The PDK used here is IHP SG13G2 with a modified .lib file: the timing, capacitance and power values were changed, while the .lef, .gds and wire RC files are unchanged. All results below are for the modified .lib, and differ from what the original PDK gives.

## src/rtl/cwadd_pkg.sv

```systemverilog
// Shared CWADD datapath definitions: FSM encoding and BCD digit constants.
// Used by the BCD-to-binary converter and its digit correction cell.
package cwadd_pkg;

    localparam int BCD_DIGIT_W = 4;
    localparam logic [BCD_DIGIT_W-1:0] BCD_CORR = 4'd3;

    typedef enum logic [1:0] {
        ST_IDLE  = 2'd0,
        ST_SHIFT = 2'd1,
        ST_DONE  = 2'd2
    } state_t;

    function automatic logic digit_invalid(input logic [BCD_DIGIT_W-1:0] d);
        return d > 4'd9;
    endfunction

endpackage

```

## src/rtl/bcd_to_bin_seq_if.sv

```systemverilog
// Start/busy/done handshake bundle for the sequential BCD-to-binary converter.
interface bcd_to_bin_seq_if #(
    parameter int NDIG = 3,
    parameter int BW   = 8
) ();
    logic              start;
    logic [4*NDIG-1:0] bcd_in;
    logic              busy;
    logic              done;
    logic [BW-1:0]     bin_out;
    logic              bad_digit;
    logic              ovf;

    modport master (
        output start, bcd_in,
        input  busy, done, bin_out, bad_digit, ovf
    );

    modport slave (
        input  start, bcd_in,
        output busy, done, bin_out, bad_digit, ovf
    );
endinterface

```

## src/rtl/bcd_digit_sub3.sv

```systemverilog
// Reverse double-dabble correction for one BCD digit: subtract 3 when the
// digit is 8 or more after the right shift.
module bcd_digit_sub3
    import cwadd_pkg::*;
(
    input  logic [BCD_DIGIT_W-1:0] d,
    output logic [BCD_DIGIT_W-1:0] q
);
    assign q = (d >= 4'd8) ? d - BCD_CORR : d;
endmodule

```

## src/rtl/bcd_to_bin_seq.sv

```systemverilog
// Sequential BCD-to-binary converter using reverse double-dabble, one shift
// per clock for BW clocks, with invalid-digit and overflow flags.
module bcd_to_bin_seq
    import cwadd_pkg::*;
#(
    parameter int NDIG = 3,
    parameter int BW   = 8
) (
    input  logic               clk,
    input  logic               rst,
    bcd_to_bin_seq_if.slave    bus
);
    localparam int DW = BCD_DIGIT_W * NDIG;
    localparam int CW = $clog2(BW + 1);

    state_t            state_reg, state_next;
    logic [DW-1:0]     bcd_reg;
    logic [DW-1:0]     bcd_corr;
    logic [BW-1:0]     bin_reg;
    logic [BW-1:0]     bin_shift;
    logic [CW-1:0]     cnt_reg;
    logic              bad_flag_reg;
    logic [BW-1:0]     bin_out_reg;
    logic              bad_digit_reg;
    logic              ovf_reg;
    logic [DW+BW-1:0]  shifted;
    logic [NDIG-1:0]   digit_bad_vec;
    logic              accept;
    logic              last_shift;

    assign shifted   = {bcd_reg, bin_reg} >> 1;
    assign bin_shift = shifted[BW-1:0];

    generate
        for (genvar gi = 0; gi < NDIG; gi++) begin : g_digit
            bcd_digit_sub3 u_sub3 (
                .d (shifted[BW + gi*BCD_DIGIT_W +: BCD_DIGIT_W]),
                .q (bcd_corr[gi*BCD_DIGIT_W +: BCD_DIGIT_W])
            );
            assign digit_bad_vec[gi] = digit_invalid(bus.bcd_in[gi*BCD_DIGIT_W +: BCD_DIGIT_W]);
        end
    endgenerate

    // DONE also accepts, so start held high gives back-to-back conversions.
    assign accept     = bus.start && (state_reg != ST_SHIFT);
    assign last_shift = (state_reg == ST_SHIFT) && (cnt_reg == CW'(BW - 1));

    always_comb begin
        state_next = state_reg;
        case (state_reg)
            ST_IDLE:  if (accept) state_next = ST_SHIFT;
            ST_SHIFT: if (last_shift) state_next = ST_DONE;
            ST_DONE:  state_next = accept ? ST_SHIFT : ST_IDLE;
            default:  state_next = ST_IDLE;
        endcase
    end

    always_ff @(posedge clk) begin
        if (rst) begin
            state_reg     <= ST_IDLE;
            bcd_reg       <= '0;
            bin_reg       <= '0;
            cnt_reg       <= '0;
            bad_flag_reg  <= 1'b0;
            bin_out_reg   <= '0;
            bad_digit_reg <= 1'b0;
            ovf_reg       <= 1'b0;
        end else begin
            state_reg <= state_next;
            if (accept) begin
                bcd_reg      <= bus.bcd_in;
                bin_reg      <= '0;
                cnt_reg      <= '0;
                bad_flag_reg <= |digit_bad_vec;
            end else if (state_reg == ST_SHIFT) begin
                bcd_reg <= bcd_corr;
                bin_reg <= bin_shift;
                cnt_reg <= cnt_reg + CW'(1);
            end
            // Residual BCD after the final shift is the part of the value above 2^BW.
            if (last_shift) begin
                ovf_reg       <= (bcd_corr != '0) && !bad_flag_reg;
                bin_out_reg   <= bad_flag_reg ? '0 : bin_shift;
                bad_digit_reg <= bad_flag_reg;
            end
        end
    end

    assign bus.busy      = (state_reg == ST_SHIFT);
    assign bus.done      = (state_reg == ST_DONE);
    assign bus.bin_out   = bin_out_reg;
    assign bus.bad_digit = bad_digit_reg;
    assign bus.ovf       = ovf_reg;

endmodule

```

## src/flat_wrapper.sv

```systemverilog
// flat-port wrapper written by rule: the top's interface ports become plain ports
module bcd_to_bin_seq_flat import cwadd_pkg::*;
#(
    parameter int NDIG = 3,
    parameter int BW   = 8
)
  (clk, rst, bus_start, bus_bcd_in, bus_busy, bus_done, bus_bin_out, bus_bad_digit, bus_ovf);
  bcd_to_bin_seq_if #(.NDIG(NDIG), .BW(BW)) bus_i ();
  input  logic clk;
  input  logic rst;
  input wire logic [$bits(bus_i.start)-1:0] bus_start;
  input wire logic [$bits(bus_i.bcd_in)-1:0] bus_bcd_in;
  output wire logic [$bits(bus_i.busy)-1:0] bus_busy;
  output wire logic [$bits(bus_i.done)-1:0] bus_done;
  output wire logic [$bits(bus_i.bin_out)-1:0] bus_bin_out;
  output wire logic [$bits(bus_i.bad_digit)-1:0] bus_bad_digit;
  output wire logic [$bits(bus_i.ovf)-1:0] bus_ovf;
  assign bus_i.start = bus_start;
  assign bus_i.bcd_in = bus_bcd_in;
  assign bus_busy = bus_i.busy;
  assign bus_done = bus_i.done;
  assign bus_bin_out = bus_i.bin_out;
  assign bus_bad_digit = bus_i.bad_digit;
  assign bus_ovf = bus_i.ovf;
  bcd_to_bin_seq #(.NDIG(NDIG), .BW(BW)) u_core (.clk(clk), .rst(rst), .bus(bus_i));
endmodule
```

## config.mk

```make
export PLATFORM = ihp-sg13g2
export DESIGN_NAME = bcd_to_bin_seq_flat
export DESIGN_NICKNAME = d
export VERILOG_FILES = /design/src/rtl/cwadd_pkg.sv /design/src/rtl/bcd_to_bin_seq_if.sv /design/src/rtl/bcd_digit_sub3.sv /design/src/rtl/bcd_to_bin_seq.sv /design/src/flat_wrapper.sv
export SDC_FILE = /design/constraint.sdc
export NUM_CORES = 1
export LEC_CHECK = 0
export BUFFER_PORTS_ARGS = -buffer_cell sg13g2_buf_2
export CAP_MARGIN = 0
export CORE_MARGIN = 24
export CORE_UTILIZATION = 29
export CTS_CLUSTER_SIZE = 5
export DETAILED_ROUTE_END_ITERATION = 6
export LIB_FILES = /design/modified/sg13g2_stdcell_typ_1p20V_25C.lib
export PLACE_DENSITY_LB_ADDON = 0.3
export SLEW_MARGIN = 20
export SYNTH_ARGS = -nofsm -noshare
export SYNTH_HDL_FRONTEND = slang
export SYNTH_SLANG_ARGS = --single-unit
```

## constraint.sdc

```tcl
create_clock -name clk -period 0.8 [get_ports clk]
set_input_delay 0.24 -clock clk [delete_from_list [all_inputs] [get_ports clk]]
set_output_delay 0.24 -clock clk [all_outputs]
set_load 0.1 [all_outputs]
```

## ihp-sg13g2_excerpts/config.mk

```make
# Some lines of ihp-sg13g2/config.mk
# The design's config.mk overrides what is set with ?=.
export DONT_USE_CELLS += \
sg13g2_lgcp_1 \
sg13g2_sighold \
sg13g2_slgcp_1 \
sg13g2_dfrbp_2
export IO_PLACER_V ?= Metal2
export IO_PLACER_H ?= Metal3
export MIN_ROUTING_LAYER    ?= Metal2
export MAX_ROUTING_LAYER    ?= Metal5
```

## ihp-sg13g2_excerpts/tech.lef

```lef
# Some lines of ihp-sg13g2/lef/sg13g2_tech.lef
LAYER Metal1
  TYPE ROUTING ;
  DIRECTION HORIZONTAL ;
  PITCH 0.42 ;
  WIDTH 0.16 ;
END Metal1
LAYER Metal2
  TYPE ROUTING ;
  DIRECTION VERTICAL ;
  PITCH 0.48 ;
  WIDTH 0.20 ;
END Metal2
LAYER Metal3
  TYPE ROUTING ;
  DIRECTION HORIZONTAL ;
  PITCH 0.42 ;
  WIDTH 0.20 ;
END Metal3
LAYER Metal4
  TYPE ROUTING ;
  DIRECTION VERTICAL ;
  PITCH 0.48 ;
  WIDTH 0.20 ;
END Metal4
LAYER Metal5
  TYPE ROUTING ;
  DIRECTION HORIZONTAL ;
  PITCH 0.42 ;
  WIDTH 0.20 ;
END Metal5
# Some lines of ihp-sg13g2/lef/sg13g2_stdcell.lef
SITE CoreSite
  CLASS CORE ;
  SIZE 0.48 BY 3.78 ;
END CoreSite
```

## ihp-sg13g2_excerpts/setRC.tcl

```tcl
# Some lines of ihp-sg13g2/setRC.tcl
# kohm/um and pF/um, for estimates until the routed wires are extracted.
set_layer_rc -layer Metal2 -resistance 2.53519E-03 -capacitance 1.69121E-04
set_layer_rc -layer Metal3 -resistance 1.54329E-03 -capacitance 1.82832E-04
set_layer_rc -layer Metal4 -resistance 6.31424E-04 -capacitance 1.66454E-04
set_layer_rc -layer Metal5 -resistance 6.84051E-04 -capacitance 8.57431E-05
set_wire_rc -signal -resistance 2.07259E-03 -capacitance 1.73072E-04
set_wire_rc -clock -resistance 2.48603E-03 -capacitance 1.44812E-04
```

## ihp-sg13g2_excerpts/modified/cells.lib

```liberty
/* Modified .lib (not the original IHP SG13G2 values) */
/* An excerpt, not the whole library; the values are the modified ones that the flow read. It holds,
   for a selection of cell families, the type with the most instances after synthesis of run 1. Some
   cells of the worst setup path after layout of run 1 are included. Some of that path's arcs have
   their delay table, with only the index points near the path's slews and loads. Further tables are
   examples, with their first few index points only. Everything else is left out. */
/* /design/modified/sg13g2_stdcell_typ_1p20V_25C.lib (modified) */
library (sg13g2_stdcell_typ_1p20V_25C) {
  delay_model : table_lookup;
  capacitive_load_unit (1,pf);
  leakage_power_unit : "1pW";
  time_unit : "1ns";
  voltage_unit : "1V";
  input_threshold_pct_fall : 50;
  input_threshold_pct_rise : 50;
  nom_voltage : 1.2;
  output_threshold_pct_fall : 50;
  output_threshold_pct_rise : 50;
  slew_lower_threshold_pct_fall : 20;
  slew_lower_threshold_pct_rise : 20;
  slew_upper_threshold_pct_fall : 80;
  slew_upper_threshold_pct_rise : 80;
  power_lut_template (POWER_7x7ds1) {
    variable_1 : input_transition_time;
    variable_2 : total_output_net_capacitance;
  }
  lu_table_template (TIMING_DELAY_7x7ds1) {
    variable_1 : input_net_transition;
    variable_2 : total_output_net_capacitance;
  }
  power_lut_template (passive_POWER_7x1ds1) {
    variable_1 : input_transition_time;
  }
  cell (sg13g2_a21oi_1) {
    area : 9.072;
    cell_leakage_power : 123.635;
    pin (Y) {
      direction : "output";
      function : "!((A1*A2)+B1)";
      max_capacitance : 0.3;
      timing () {
        related_pin : "A1";
        timing_sense : negative_unate;
        timing_type : combinational;
        cell_rise (TIMING_DELAY_7x7ds1) {
          index_1 ("0.0186, 0.0966, 0.174");
          index_2 ("0.001, 0.0234, 0.039");
          values ( \
            "0.032368, 0.123305, 0.185428", \
            "0.050127, 0.145702, 0.208117", \
            "0.0598483, 0.164532, 0.227741" \
          );
        }
      }
      internal_power () {
        related_pin : "B1";
        rise_power (POWER_7x7ds1) {
          index_1 ("0.0186, 0.0966");
          index_2 ("0.001, 0.0234, 0.039");
          values ( \
            "0.00171973, 0.00206285, 0.0020312", \
            "0.00167415, 0.00187201, 0.00190884" \
          );
        }
      }
    }
    pin (A1) {
      direction : "input";
      capacitance : 0.00229058;
      rise_capacitance : 0.0022693;
      fall_capacitance : 0.00231186;
    }
    pin (A2) {
      direction : "input";
      capacitance : 0.00231761;
      rise_capacitance : 0.00235282;
      fall_capacitance : 0.0022824;
    }
    pin (B1) {
      direction : "input";
      capacitance : 0.0021875;
      rise_capacitance : 0.00224109;
      fall_capacitance : 0.00213392;
    }
  }
  cell (sg13g2_and2_1) {
    area : 9.072;
    cell_leakage_power : 162.38;
    pin (X) {
      direction : "output";
      function : "(A*B)";
      max_capacitance : 0.3;
      timing () {
        related_pin : "A";
        timing_sense : positive_unate;
        timing_type : combinational;
        cell_rise (TIMING_DELAY_7x7ds1) {
          index_1 ("0.0186, 0.0966, 0.174");
          index_2 ("0.001, 0.0234, 0.039");
          values ( \
            "0.0457453, 0.0932066, 0.123362", \
            "0.0679562, 0.116089, 0.146192", \
            "0.0825316, 0.131235, 0.161493" \
          );
        }
      }
    }
    pin (A) {
      direction : "input";
      capacitance : 0.00193235;
      rise_capacitance : 0.00193372;
      fall_capacitance : 0.00193096;
    }
    pin (B) {
      direction : "input";
      capacitance : 0.00192745;
      rise_capacitance : 0.00196802;
      fall_capacitance : 0.00188688;
    }
  }
  cell (sg13g2_buf_1) {
    area : 7.2576;
    cell_leakage_power : 108.111;
    pin (X) {
      direction : "output";
      function : "A";
      max_capacitance : 0.3;
    }
    pin (A) {
      direction : "input";
      capacitance : 0.00158437;
      rise_capacitance : 0.00160491;
      fall_capacitance : 0.00156383;
    }
  }
  cell (sg13g2_buf_8) {
    area : 23.5872;
    pin (X) {
      direction : "output";
      function : "A";
      max_capacitance : 2.4;
      timing () {
        related_pin : "A";
        timing_sense : positive_unate;
        timing_type : combinational;
        cell_rise (TIMING_DELAY_7x7ds1) {
          index_1 ("0.0186, 0.0966");
          index_2 ("0.001, 0.1872");
          values ( \
            "0.0351984, 0.0810879", \
            "0.0590175, 0.105648" \
          );
        }
      }
    }
    pin (A) {
      direction : "input";
      capacitance : 0.00599605;
      rise_capacitance : 0.0060962;
      fall_capacitance : 0.0058959;
    }
  }
  cell (sg13g2_dfrbpq_1) {
    area : 48.9888;
    cell_leakage_power : 673.881;
    pin (Q) {
      direction : "output";
      function : "IQ";
      max_capacitance : 0.3;
      timing () {
        related_pin : "CLK";
        timing_sense : non_unate;
        timing_type : rising_edge;
        cell_fall (TIMING_DELAY_7x7ds1) {
          index_1 ("0.0186, 0.0966, 0.174");
          index_2 ("0.001, 0.0234, 0.039");
          values ( \
            "0.149656, 0.202844, 0.236419", \
            "0.186137, 0.239447, 0.273155", \
            "0.210662, 0.263944, 0.297614" \
          );
        }
      }
    }
    pin (CLK) {
      direction : "input";
      capacitance : 0.00274198;
      rise_capacitance : 0.00293966;
      fall_capacitance : 0.00251136;
      internal_power () {
        rise_power (passive_POWER_7x1ds1) {
          index_1 ("0.0186, 0.0966");
          values ( \
            "0.00718042, 0.00692933" \
          );
        }
      }
    }
    pin (D) {
      direction : "input";
      capacitance : 0.00140542;
      rise_capacitance : 0.00139543;
      fall_capacitance : 0.00141542;
    }
    pin (RESET_B) {
      direction : "input";
      capacitance : 0.00503579;
      rise_capacitance : 0.00504562;
      fall_capacitance : 0.0050276;
    }
    ff (IQ,IQN) {
      clear : "RESET_B'";
      clocked_on : "CLK";
      next_state : "D";
    }
  }
  cell (sg13g2_inv_1) {
    area : 5.4432;
    cell_leakage_power : 58.593;
    pin (Y) {
      direction : "output";
      function : "!(A)";
      max_capacitance : 0.3;
    }
    pin (A) {
      direction : "input";
      capacitance : 0.00223661;
      rise_capacitance : 0.00227698;
      fall_capacitance : 0.00219625;
    }
  }
  cell (sg13g2_inv_4) {
    area : 10.8864;
    pin (Y) {
      direction : "output";
      function : "!(A)";
      max_capacitance : 1.2;
      timing () {
        related_pin : "A";
        timing_sense : negative_unate;
        timing_type : combinational;
        cell_rise (TIMING_DELAY_7x7ds1) {
          index_1 ("0.0186, 0.0966, 0.174");
          index_2 ("0.001, 0.0936");
          values ( \
            "0.0137022, 0.0692159", \
            "0.0254741, 0.103996", \
            "0.0311361, 0.131479" \
          );
        }
      }
    }
    pin (A) {
      direction : "input";
      capacitance : 0.00875246;
      rise_capacitance : 0.00890939;
      fall_capacitance : 0.00859544;
    }
  }
  cell (sg13g2_mux2_1) {
    area : 18.144;
    cell_leakage_power : 216.778;
    pin (X) {
      direction : "output";
      function : "(!S*A0)+(S*A1)";
      max_capacitance : 0.3;
      timing () {
        related_pin : "A0";
        timing_sense : positive_unate;
        timing_type : combinational;
        cell_rise (TIMING_DELAY_7x7ds1) {
          index_1 ("0.0186, 0.0966, 0.174");
          index_2 ("0.001, 0.0234, 0.039");
          values ( \
            "0.0692086, 0.131073, 0.169959", \
            "0.100319, 0.162475, 0.201445", \
            "0.121489, 0.184428, 0.223523" \
          );
        }
      }
    }
    pin (A0) {
      direction : "input";
      capacitance : 0.00219663;
      rise_capacitance : 0.00223018;
      fall_capacitance : 0.00216308;
    }
    pin (A1) {
      direction : "input";
      capacitance : 0.00227884;
      rise_capacitance : 0.00231225;
      fall_capacitance : 0.00224543;
    }
    pin (S) {
      direction : "input";
      capacitance : 0.00398974;
      rise_capacitance : 0.00402631;
      fall_capacitance : 0.00395318;
    }
  }
  cell (sg13g2_nand2_1) {
    area : 7.2576;
    cell_leakage_power : 122.681;
    pin (Y) {
      direction : "output";
      function : "!(A*B)";
      max_capacitance : 0.3;
      internal_power () {
        related_pin : "B";
        rise_power (POWER_7x7ds1) {
          index_1 ("0.0186, 0.0966");
          index_2 ("0.001, 0.0234");
          values ( \
            "0.00136189, 0.00146489", \
            "0.00125538, 0.00136985" \
          );
        }
      }
    }
    pin (A) {
      direction : "input";
      capacitance : 0.00245304;
      rise_capacitance : 0.00248849;
      fall_capacitance : 0.00241759;
    }
    pin (B) {
      direction : "input";
      capacitance : 0.0025314;
      rise_capacitance : 0.00263163;
      fall_capacitance : 0.00243117;
    }
  }
  cell (sg13g2_nand2b_2) {
    area : 14.5152;
    pin (Y) {
      direction : "output";
      function : "!(!A_N*B)";
      max_capacitance : 0.6;
      timing () {
        related_pin : "A_N";
        timing_sense : positive_unate;
        timing_type : combinational;
        cell_fall (TIMING_DELAY_7x7ds1) {
          index_1 ("0.0186, 0.0966");
          index_2 ("0.001, 0.0468");
          values ( \
            "0.0623181, 0.139292", \
            "0.0905664, 0.167707" \
          );
        }
      }
    }
    pin (A_N) {
      direction : "input";
      capacitance : 0.00186973;
      rise_capacitance : 0.00189728;
      fall_capacitance : 0.00184219;
    }
    pin (B) {
      direction : "input";
      capacitance : 0.00477331;
      rise_capacitance : 0.00485212;
      fall_capacitance : 0.0046945;
    }
  }
  cell (sg13g2_nor2_1) {
    area : 7.2576;
    cell_leakage_power : 102.825;
    pin (Y) {
      direction : "output";
      function : "!(A+B)";
      max_capacitance : 0.3;
      timing () {
        related_pin : "A";
        timing_sense : negative_unate;
        timing_type : combinational;
        cell_rise (TIMING_DELAY_7x7ds1) {
          index_1 ("0.0186, 0.0966, 0.174");
          index_2 ("0.001, 0.0234");
          values ( \
            "0.0415284, 0.171188", \
            "0.0649545, 0.202", \
            "0.0776833, 0.228884" \
          );
        }
      }
    }
    pin (A) {
      direction : "input";
      capacitance : 0.00297987;
      rise_capacitance : 0.00295194;
      fall_capacitance : 0.0030078;
    }
    pin (B) {
      direction : "input";
      capacitance : 0.00286068;
      rise_capacitance : 0.00293291;
      fall_capacitance : 0.00278843;
    }
  }
  cell (sg13g2_o21ai_1) {
    area : 9.072;
    cell_leakage_power : 195.026;
    pin (Y) {
      direction : "output";
      function : "!((A1+A2)*B1)";
      max_capacitance : 0.3;
      timing () {
        related_pin : "A1";
        timing_sense : negative_unate;
        timing_type : combinational;
        cell_rise (TIMING_DELAY_7x7ds1) {
          index_1 ("0.0186, 0.0966");
          index_2 ("0.001, 0.0234");
          values ( \
            "0.046789, 0.156539", \
            "0.0667438, 0.179222" \
          );
        }
      }
    }
    pin (A1) {
      direction : "input";
      capacitance : 0.0030344;
      rise_capacitance : 0.00311776;
      fall_capacitance : 0.00295103;
    }
    pin (A2) {
      direction : "input";
      capacitance : 0.00300654;
      rise_capacitance : 0.00317479;
      fall_capacitance : 0.00283829;
    }
    pin (B1) {
      direction : "input";
      capacitance : 0.00288867;
      rise_capacitance : 0.00296966;
      fall_capacitance : 0.00280768;
    }
  }
  cell (sg13g2_or3_1) {
    area : 12.7008;
    cell_leakage_power : 231.654;
    pin (X) {
      direction : "output";
      function : "(A+B+C)";
      max_capacitance : 0.3;
      timing () {
        related_pin : "A";
        timing_sense : positive_unate;
        timing_type : combinational;
        cell_rise (TIMING_DELAY_7x7ds1) {
          index_1 ("0.0186, 0.0966, 0.174");
          index_2 ("0.001, 0.0234, 0.039");
          values ( \
            "0.0535818, 0.109724, 0.146003", \
            "0.0875169, 0.143986, 0.180232", \
            "0.110588, 0.167964, 0.204178" \
          );
        }
      }
    }
    pin (A) {
      direction : "input";
      capacitance : 0.00210133;
      rise_capacitance : 0.0021099;
      fall_capacitance : 0.00209276;
    }
    pin (B) {
      direction : "input";
      capacitance : 0.00204738;
      rise_capacitance : 0.00207715;
      fall_capacitance : 0.00201761;
    }
    pin (C) {
      direction : "input";
      capacitance : 0.00194649;
      rise_capacitance : 0.00202451;
      fall_capacitance : 0.00186849;
    }
  }
  cell (sg13g2_tiehi) {
    area : 7.2576;
    cell_leakage_power : 52.2595;
    pin (L_HI) {
      direction : "output";
      function : "1";
    }
  }
  cell (sg13g2_xor2_1) {
    area : 14.5152;
    cell_leakage_power : 297.555;
    pin (X) {
      direction : "output";
      function : "(A^B)";
      max_capacitance : 0.3;
      timing () {
        related_pin : "A";
        timing_sense : non_unate;
        timing_type : combinational;
        cell_rise (TIMING_DELAY_7x7ds1) {
          index_1 ("0.0186, 0.0966, 0.174");
          index_2 ("0.001, 0.0234");
          values ( \
            "0.0369975, 0.12012", \
            "0.0550239, 0.140973", \
            "0.0660555, 0.158527" \
          );
        }
      }
    }
    pin (A) {
      direction : "input";
      capacitance : 0.00545801;
      rise_capacitance : 0.00552297;
      fall_capacitance : 0.00539304;
    }
    pin (B) {
      direction : "input";
      capacitance : 0.00487883;
      rise_capacitance : 0.00495593;
      fall_capacitance : 0.00480173;
    }
  }
}
```

Results with the modified .lib:
* Cells and area after synthesis of run 1, for the excerpt's cell types
** Cells by type
- dfrbpq_1 :: count 36, area of all instances 1763.6 um^2
- nand2_1 :: count 32, area of all instances 232.2 um^2
- a21oi_1 :: count 29, area of all instances 263.1 um^2
- nor2_1 :: count 18, area of all instances 130.6 um^2
- o21ai_1 :: count 12, area of all instances 108.9 um^2
- buf_1 :: count 9, area of all instances 65.3 um^2
- mux2_1 :: count 6, area of all instances 108.9 um^2
- inv_1 :: count 6, area of all instances 32.7 um^2
- xor2_1 :: count 4, area of all instances 58.1 um^2
- nand2b_2 :: count 1, area of all instances 14.5 um^2
- or3_1 :: count 1, area of all instances 12.7 um^2
- and2_1 :: count 1, area of all instances 9.1 um^2
- tiehi :: count 1, area of all instances 7.3 um^2
- other types (12) :: count 44, area of all instances 480.8 um^2
- all cells :: count 200, area of all instances 3287.7 um^2

* Worst setup path after layout of run 1, arc by arc
Loads are pin plus wire capacitance. Wire resistance can move a delay away from a plain table lookup.
** Launch
- Path kind :: register to output
- Clock arrival at the launching flip-flop :: 0.1247 ns
** Arc by arc
- dfrbpq_1 :: timing arc CLK -> Q, edges rise -> fall, input wire delay 0.0000 ns, input transition 0.0244 ns, fanout 2, load capacitance 0.0050 pF, cell delay 0.1618 ns
- nand2b_2 :: timing arc A_N -> Y, edges fall -> fall, input wire delay 0.0000 ns, input transition 0.0243 ns, fanout 4, load capacitance 0.0223 pF, cell delay 0.1001 ns
- inv_4 :: timing arc A -> Y, edges fall -> rise, input wire delay 0.0001 ns, input transition 0.0611 ns, fanout 8, load capacitance 0.0337 pF, cell delay 0.0439 ns
- buf_8 :: timing arc A -> X, edges rise -> rise, input wire delay 0.0004 ns, input transition 0.0388 ns, fanout 1, load capacitance 0.1118 pF, cell delay 0.0659 ns
** At the end point
- Arrival :: 0.5013 ns
- Required time :: 0.5600 ns
- Path slack :: 0.0587 ns

Results with the modified .lib:
==> results_dict.tcl, run 1 <==
set metrics [dict create \
    yosysSeqAreaShare_pct 53.6 \
    core_um2 10800 \
    place_ws_ns 0.0302 \
    netlist-cell-type-count 25 \
    setup_viol 0 \
    crit_fanout 8 \
    clockBufferDepth 2 \
    dp_hpwl_mm 4.88 \
    grt_pass1_wl_mm 9.88 \
    path_cells "nand2b_2, inv_4, buf_8" \
    critPathTopFamily "flip-flops" \
    synth_xor_area_share_pct 3.09 \
    cts_tree "done" \
    antenna_found_initial 0 \
    fmax_mhz 1350 \
    grt_start_max_net_pins 9 \
    initialDrtViolationCount 86 \
    postCtsHoldBufs 0 \
    multi_input_area_um2 1370 \
    cts_made_buffers 9 \
    power_frac_comb_pct 10.6 \
    clk_pin_slew_ns 0.02 \
    taps 0 \
    power_mw 2.97 \
    p_int_mw 2.35 \
    status "completed" \
    synth-seq-cells 36 \
    hp-class "in -> reg" \
    min_period_over_period_pct 92.7 \
    final_layout_size_suffix_gt1_share_pct 15.9 \
    fp.dieW_um 154 \
    min_period_ns 0.741 \
    critPathBufInv 2 \
    drtPass1Iterations 4 \
    finalNonFillerCells 290 \
    rsz0062_at_grt "no" \
    cp-startpoint "u_core.state_reg[1]" \
    slew_viol_final 0 \
    p_seq_share_pct 56.3 \
    swShare_pct 20.7 \
    stdcell_area_um2 4110 \
    cap_violations 0 \
    clk_root_buffer_cell "buf_4" \
    row_count 27 \
    synth-compound-area-share_pct 13.1 \
    largest_reg_flops 12 \
    io_pins 27 \
    power_frac_clock_pct 33.1 \
    cpPeakStageDelay_ns 0.16 \
    syn_inst 200 \
    path_class "reg -> out" \
    wire_per_inst_um 21.5 \
    gp_congestion 0.482 \
    cts_htree_levels 3 \
    finalWirelength_mm 6.24 \
    yosys.area_share.simple_pct 22.1 \
    yosysWarnings 1 \
    setup_ws_ns 0.0587 \
    p_switching_uw 615 \
    vias 1525 \
    power_density_nw_per_um2 721 \
    ys.flop_type "dfrbpq_1" \
    avgSynthCellArea_um2 16.4 \
    netlist_area_um2 3290 \
    grt_pass1_vias 1627 \
    r2r_start "u_core.state_reg[1]" \
    viasPerCell 5.26 \
    dieArea_um2 23900 \
    dp.cells 274 \
    crit_path_top_delay_cell "dfrbpq_1" \
    worstMarginPinSlew_ns 0.145 \
    clk_latency_ns 0.13 \
    drv_fanout 0 \
    drc 0 \
    startpoint_type "flip-flop" \
    area_delta_synth_final_pct 25.1 \
    antenna_cells 0 \
    synth_comb_area_leader "simple AND/OR/NAND/NOR gates" \
    numClockSinks 36 \
    ir_worst_vdd_mv 5.21 \
    io_buffers 26 \
    placed_cell_area_um2 3870 \
    final_util_pct 38.0 \
    leakagePower_nw 405 \
    die_h_um 154 \
    synth_mux_area_share_pct 3.31 \
    hp-start "rst" \
    slew_headroom_pct 94.2 \
    fillers 697 \
    seq_area_um2 1760 \
    ant_nets 0 \
    start_util_pct 30.4 \
    skew_ns 0.00241 \
    finalHoldViolCount 0 \
    overflow 0 \
    fin_tns_setup_ns 0 \
    gr-usage-all-layers_pct 3.81 \
    worstPathArrival_ns 0.50 \
    whs_ns 0.227 \
    final_nets 303 \
    crit_required_ns 0.56 \
    end_kind "output pin" \
]
logic make-up (layout without fill, tap and decap cells):
| logic type | after synthesis | in the layout |
|---|---|---|
| simple gates | 84 | 84 |
| mux | 6 | 6 |
| buf+inv | 21 | 76 |
| flops | 36 | 36 |
| other cells | 1 | 36 |
| compound gates | 45 | 45 |
| xor+xnor | 7 | 7 |
worst reg2reg max path, delay by kind of cell (launching register included):
family	cells	stage delay [ns]
AOI/OAI and AO/OA	2	0.14
DFF	1	0.16
buffers and inverters	2	0.14
and+or+nand+nor	2	0.15
final timing paths:
kind | endpoint | slack (ns) | cells after the start
worst min register to register | u_core.bus.bin_out[5] | 0.25 | 2
worst min-delay path | u_core.bcd_reg[9] | 0.23 | 2
worst max-delay path | bus_busy | 0.06 | 3
worst max register to register | u_core.bcd_reg[1] | 0.06 | 6
placed cells by master (no fill, tap or decap), drive strengths merged:
cell type  count
a21oi         29
a221oi         4
and2           1
buf           69
dfrbpq        36
inv            7
mux2           6
nand2         33
nand2b         2
nand3          6
nand3b         9
nor2          18
nor2b          1
nor3          11
nor4           2
o21ai         12
or3            1
tiehi         36
xnor2          3
xor2           4
cell type report:
cell class,instances,area share (%)
Inverter,7,1.06
Multi-Input combinational cell,142,33.3
Clock buffer,13,4.59
Timing Repair Buffer,56,11.8
Tie cell,36,6.35
Sequential cell,36,42.9
repair_timing:
| item | 4_1_cts | 5_1_grt |
|---|---|---|
| hold endpoints to repair | 0 | 0 |
| setup buffers | 0 | 3 |
| pin swaps | 0 | 1 |
| endpoints found under the setup margin | 1 | 10 |
| resized for setup | 3 | 3 |
power by group through the flow:
stage	Sequential [mW]	Clock (mW)	Combinational (mW)
floorplan	1.67	0	0.205
global placement	1.68	0	0.300
detailed placement	1.68	0	0.302
CTS	1.67	1.03	0.311
global route	1.68	1.11	0.362
finish	1.67	0.982	0.314
metal layers:
| layer | global-route usage (%) | wire length, um | up-vias |
|---|---|---|---|
| Metal1 | - | - | 852 |
| Metal2 | 9.55 | 3350 | 641 |
| Metal4 | 0 | 154 | 0 |
| Metal3 | 6.07 | 2740 | 32 |
| Metal5 | 0 | 0 | - |
Yosys cell counts, types with 2 or more instances:
master | count | area share [%]
dfrbpq_1 | 36 | 54
nand2_1 | 32 | 7.1
a21oi_1 | 29 | 8.0
nor2_1 | 18 | 4.0
o21ai_1 | 12 | 3.3
nor3_1 | 10 | 2.8
buf_1 | 9 | 2.0
nand3b_1 | 9 | 3.5
inv_1 | 6 | 0.99
mux2_1 | 6 | 3.3
nand3_1 | 6 | 1.7
buf_2 | 5 | 1.4
a221oi_1 | 4 | 1.8
xor2_1 | 4 | 1.8
xnor2_1 | 3 | 1.3
nor4_1 | 2 | 0.66
Note: power is estimated with default switching activity, not from simulation.
==> run 2: changes to the inputs <==
--- a/config.mk
+++ b/config.mk
@@ -7,6 +7,8 @@
 export LEC_CHECK = 0
 export BUFFER_PORTS_ARGS = -buffer_cell sg13g2_buf_2
 export CAP_MARGIN = 0
+export CELL_PAD_IN_SITES_DETAIL_PLACEMENT = 1
+export CELL_PAD_IN_SITES_GLOBAL_PLACEMENT = 2
 export CORE_MARGIN = 24
 export CORE_UTILIZATION = 29
 export CTS_CLUSTER_SIZE = 5
Results with the modified .lib:
==> run 2 against run 1 <==
Register-to-register slack hardly changed. Count of clock-buffer cells in the layout stayed put. Non-clock buffer count is 1 higher. Sequential power hardly changed. Wire length is 8.2% higher. Die area stayed put. Clock skew hardly changed. Combinational power is 5% higher. Core utilization is 0.30 points higher. Global-route usage is 0.40 points higher. Total power is 1.6% higher. Hold slack better by 0.0060 ns. Critical path type unchanged. Highest routed layer unchanged.
==> results_dict.tcl, run 2 (same netlist as run 1, synthesis figures left out) <==
set metrics [dict create \
    r2r_setup_slack_ns 0.06 \
    place_ws_ns -0.0421 \
    finalHoldViolCount 0 \
    crit_required_ns 0.56 \
    setup_ws_ns 0.0412 \
    final_layout_size_suffix_gt1_share_pct 19.9 \
    cts_tree "done" \
    grt_pass1_vias 1761 \
    cpPeakStageDelay_ns 0.16 \
    core_um2 10800 \
    viasPerCell 5.30 \
    drv_fanout 0 \
    io_buffers 26 \
    r2r_start "u_core.state_reg[1]" \
    min_period_ns 0.759 \
    crit_fanout 6 \
    gp_congestion 0.481 \
    worstPathArrival_ns 0.52 \
    postCtsHoldBufs 0 \
    taps 0 \
    skew_ns 0.00271 \
    final_common_cell "tiehi" \
    dp_hpwl_mm 5.25 \
    fp.dieW_um 154 \
    overflow 0 \
    rsz0062_at_grt "yes" \
    layout_common_cells "36 x tiehi, 35 x dfrbpq_1, 34 x buf_2" \
    cap_violations 0 \
    dieArea_um2 23900 \
    initialDrtViolationCount 99 \
    dp.cells 275 \
    critPathTopFamily "flip-flops" \
    die_h_um 154 \
    min_period_over_period_pct 94.9 \
    start_util_pct 30.4 \
    clk_latency_ns 0.13 \
    hp-start "rst" \
    ant_nets 0 \
    ir_worst_vdd_mv 5.73 \
    status "completed" \
    power_frac_comb_pct 11.0 \
    numClockSinks 36 \
    p_int_mw 2.36 \
    hp-class "in -> reg" \
    clk_root_buffer_cell "buf_4" \
    finalWirelength_mm 6.75 \
    clockBufferDepth 2 \
    crit_path_top_delay_cell "dfrbpq_1" \
    startpoint_type "flip-flop" \
    p_switching_uw 651 \
    worstMarginPinSlew_ns 0.143 \
    path_cells "nand2b_2, inv_2, buf_8" \
    swShare_pct 21.6 \
    fmax_mhz 1320 \
    row_count 27 \
    slew_viol_final 0 \
    largest_reg_flops 12 \
    final_nets 304 \
    drc 0 \
    drtPass1Iterations 4 \
    area_delta_synth_final_pct 26.1 \
    io_pins 27 \
    grt_start_max_net_pins 9 \
    slew_headroom_pct 94.3 \
    wire_per_inst_um 23.2 \
    antenna_found_initial 0 \
    antenna_cells 0 \
    cp-startpoint "u_core.state_reg[1]" \
    fillers 784 \
    vias 1543 \
    gr-usage-all-layers_pct 4.21 \
    p_seq_share_pct 55.5 \
    cts_htree_levels 3 \
    grt_pass1_wl_mm 11.0 \
    finalNonFillerCells 291 \
    power_frac_clock_pct 33.5 \
    setup_viol 0 \
    critPathBufInv 2 \
    cts_made_buffers 9 \
    leakagePower_nw 382 \
    power_mw 3.01 \
    path_class "reg -> out" \
    end_kind "output pin" \
    clk_pin_slew_ns 0.03 \
    power_density_nw_per_um2 727 \
]
-- run 2: cell count changes in the layout (fill, tap and decap cells not counted), sizes merged --
cell  before  now
buf       69   70
-- run 2: area by class of cell --
| class | count | area, um2 | share of cell area, % |
|---|---|---|---|
| clock buffers | 13 | 189 | 4.55 |
| inverters | 7 | 39.9 | 0.963 |
| multi-input cells | 142 | 1380 | 33.2 |
| flip-flops and latches | 36 | 1770 | 42.6 |
| tie cells | 36 | 261 | 6.30 |
| repair buffers | 57 | 513 | 12.4 |
-- run 2: worst register-to-register path: stages, from the launching register on --
cell	delay (ns)
dfrbpq_1	0.16
nand2b_2	0.09
buf_2	0.07
nor3_2	0.10
buf_4	0.09
nand3b_1	0.06
a21oi_1	0.05
-- run 2: timing repair --
| item | CTS | global route |
|---|---|---|
| resized for setup | 3 | 6 |
| setup endpoints to repair | 5 | 15 |
| setup buffers | 1 | 2 |
| pin swaps | 0 | 3 |
-- run 2: path summary, 6_finish.rpt --
path              cells past startpoint               endpoint
setup / recovery                      3               bus_busy
hold / removal                        2      u_core.bcd_reg[2]
setup reg to reg                      6  u_core.bus.bin_out[4]
hold reg to reg                       2  u_core.bus.bin_out[5]
-- run 2: power by group through the flow --
stage | combinational [mW] | clock (mW) | sequential (mW)
after global routing | 0.380 | 1.12 | 1.68
after global placement | 0.314 | 0 | 1.69
after CTS | 0.326 | 1.04 | 1.67
after detailed placement | 0.315 | 0 | 1.69
after floorplan | 0.205 | 0 | 1.67
final | 0.330 | 1.01 | 1.67
-- run 2: layer usage --
metal	part of all wire, %	routed length, um	global-route usage, %	vias up
Metal4	0.95	64	0	0
Metal5	0	0	0	-
Metal2	52	3520	10.0	676
Metal1	-	-	-	854
Metal3	47	3160	7.14	13
-- run 2: per-stage QoR --
stage                     utilization, %  hold WS, ns  instance area, um2  setup TNS (ns)
after floorplan                        -        0.237                3550               0
after CTS                           37.9        0.228                4100               0
final                               38.3        0.233                4150               0
after detailed placement            35.9        0.245                3890         -0.0773
after global routing                38.3        0.234                4150         -0.0481
after global placement              35.9        0.242                3890         -0.0280
==> run 3: changes to the inputs <==
--- a/config.mk
+++ b/config.mk
@@ -15,6 +15,7 @@
 export DETAILED_ROUTE_END_ITERATION = 6
 export LIB_FILES = /design/modified/sg13g2_stdcell_typ_1p20V_25C.lib
 export PLACE_DENSITY_LB_ADDON = 0.3
+export RECOVER_POWER = 25
 export SLEW_MARGIN = 20
 export SYNTH_ARGS = -nofsm -noshare
 export SYNTH_HDL_FRONTEND = slang
Results with the modified .lib:
==> run 3 against run 2 <==
Hold slack hardly changed. Core utilization hardly changed. Count of clock-buffer cells in the layout stayed put. Global-route usage stayed put. Largest cell class unchanged. Sequential share of layout area hardly changed.
==> results_dict.tcl, run 3 (same netlist as run 1, synthesis figures left out) <==
set metrics [dict create \
    status "completed" \
    dp_hpwl_mm 5.25 \
    cts_tree "done" \
    worstMarginPinSlew_ns 0.143 \
    fmax_mhz 1320 \
    clk_pin_slew_ns 0.03 \
    worstPathArrival_ns 0.52 \
    clockBufferDepth 2 \
    drc 0 \
    min_period_ns 0.758 \
    power_density_nw_per_um2 727 \
    cap_violations 0 \
    crit_fanout 6 \
    crit_path_top_delay_cell "dfrbpq_1" \
    top_layer "Metal4" \
    final_layout_size_suffix_gt1_share_pct 19.6 \
    final_nets 304 \
    metal2_length_mm 3.60 \
    rsz0062_at_grt "yes" \
    overflow 0 \
    io_pins 27 \
    leakagePower_nw 382 \
    dp.cells 275 \
    io_buffers 26 \
    antenna_cells 0 \
    whs_ns 0.233 \
    slew_headroom_pct 94.3 \
    initialDrtViolationCount 80 \
    layout_common_cells "36 x tiehi, 35 x dfrbpq_1, 34 x buf_2" \
    antenna_found_initial 0 \
    startpoint_type "flip-flop" \
    clk_latency_ns 0.13 \
    slew_viol_final 0 \
    numClockSinks 36 \
    grt_pass1_wl_mm 11.0 \
    skew_ns 0.00285 \
    path_class "reg -> out" \
    finalWirelength_mm 6.77 \
    start_util_pct 30.4 \
    critPathBufInv 2 \
    area_delta_synth_final_pct 26.0 \
    dieArea_um2 23900 \
    setup_viol 0 \
    grt_start_max_net_pins 9 \
    core_um2 10800 \
    finalHoldViolCount 0 \
    ant_nets 0 \
    final_util_pct 38.3 \
    multi_input_area_um2 1370 \
    largest_reg_flops 12 \
    end_kind "output pin" \
    finalNonFillerCells 291 \
    row_count 27 \
    route.metal3.wl_mm 3.16 \
    grt_pass1_vias 1761 \
    crit_required_ns 0.56 \
    seq_area_um2 1770 \
    vias 1536 \
    hp-class "in -> reg" \
    wire_per_inst_um 23.3 \
    drtPass1Iterations 4 \
    die_h_um 154 \
    fp.dieW_um 154 \
    path_cells "nand2b_2, inv_2, buf_8" \
    min_period_over_period_pct 94.7 \
    viasPerCell 5.28 \
    fillers 784 \
    drv_fanout 0 \
    cpPeakStageDelay_ns 0.16 \
    cts_made_buffers 9 \
    cts_htree_levels 3 \
    gr-usage-all-layers_pct 4.21 \
    dr_wl_metal4_um 7 \
    taps 0 \
    gp_congestion 0.481 \
    critPathTopFamily "flip-flops" \
    ir_worst_vdd_mv 5.73 \
    final_common_cell "tiehi" \
    clk_root_buffer_cell "buf_4" \
]
==> run 3: worst paths after layout <==
| path | startpoint | end | slack (ns) | depth (start not counted) |
|---|---|---|---|---|
| max reg2reg | u_core.cnt_reg[1] | u_core.bus.bin_out[4] | 0.06 | 6 |
| min | rst | u_core.bcd_reg[2] | 0.23 | 2 |
| min reg2reg | u_core.bus.bin_out[5] | u_core.bus.bin_out[5] | 0.25 | 2 |
| max | u_core.state_reg[1] | bus_busy | 0.04 | 3 |
==> run 3: layout make-up <==
cell class	instances	share of cell area, %
repair buffers	57	12.4
flip-flops and latches	36	42.6
multi-input cells	142	33.2
clock buffers	13	4.56
inverters	7	0.964
tie cells	36	6.31
==> run 3: what timing repair did <==
item,CTS,global route
resized for setup,3,6
endpoints found under the hold margin,0,0
setup buffers,1,2
endpoints found under the setup margin,5,15
pin swaps,0,3
hold buffers,0,0
==> run 3: where the power goes <==
part,switching [mW],internal [mW]
sequential,0.0354,1.64
combinational,0.195,0.135
clock,0.421,0.587
total,0.651,2.36
==> run 3: per-stage QoR <==
step | TNS [ns] | power [mW] | instance area [um2] | setup slack [ns]
2_1_floorplan | 0 | 1.88 | 3550 | 0.0205
3_3_place_gp | -0.0280 | 2.00 | 3890 | -0.0187
3_5_place_dp | -0.0773 | 2.00 | 3890 | -0.0421
4_1_cts | 0 | 3.04 | 4100 | 0.00572
5_1_grt | -0.0481 | 3.18 | 4140 | -0.0194
6_report | 0 | 3.01 | 4140 | 0.0423
==> run 3: layer usage <==
layer   track usage (%)  vias up
Metal3             7.14        2
Metal4                0        0
Metal2             10.0      680
Metal5                0        -
Metal1                -      854
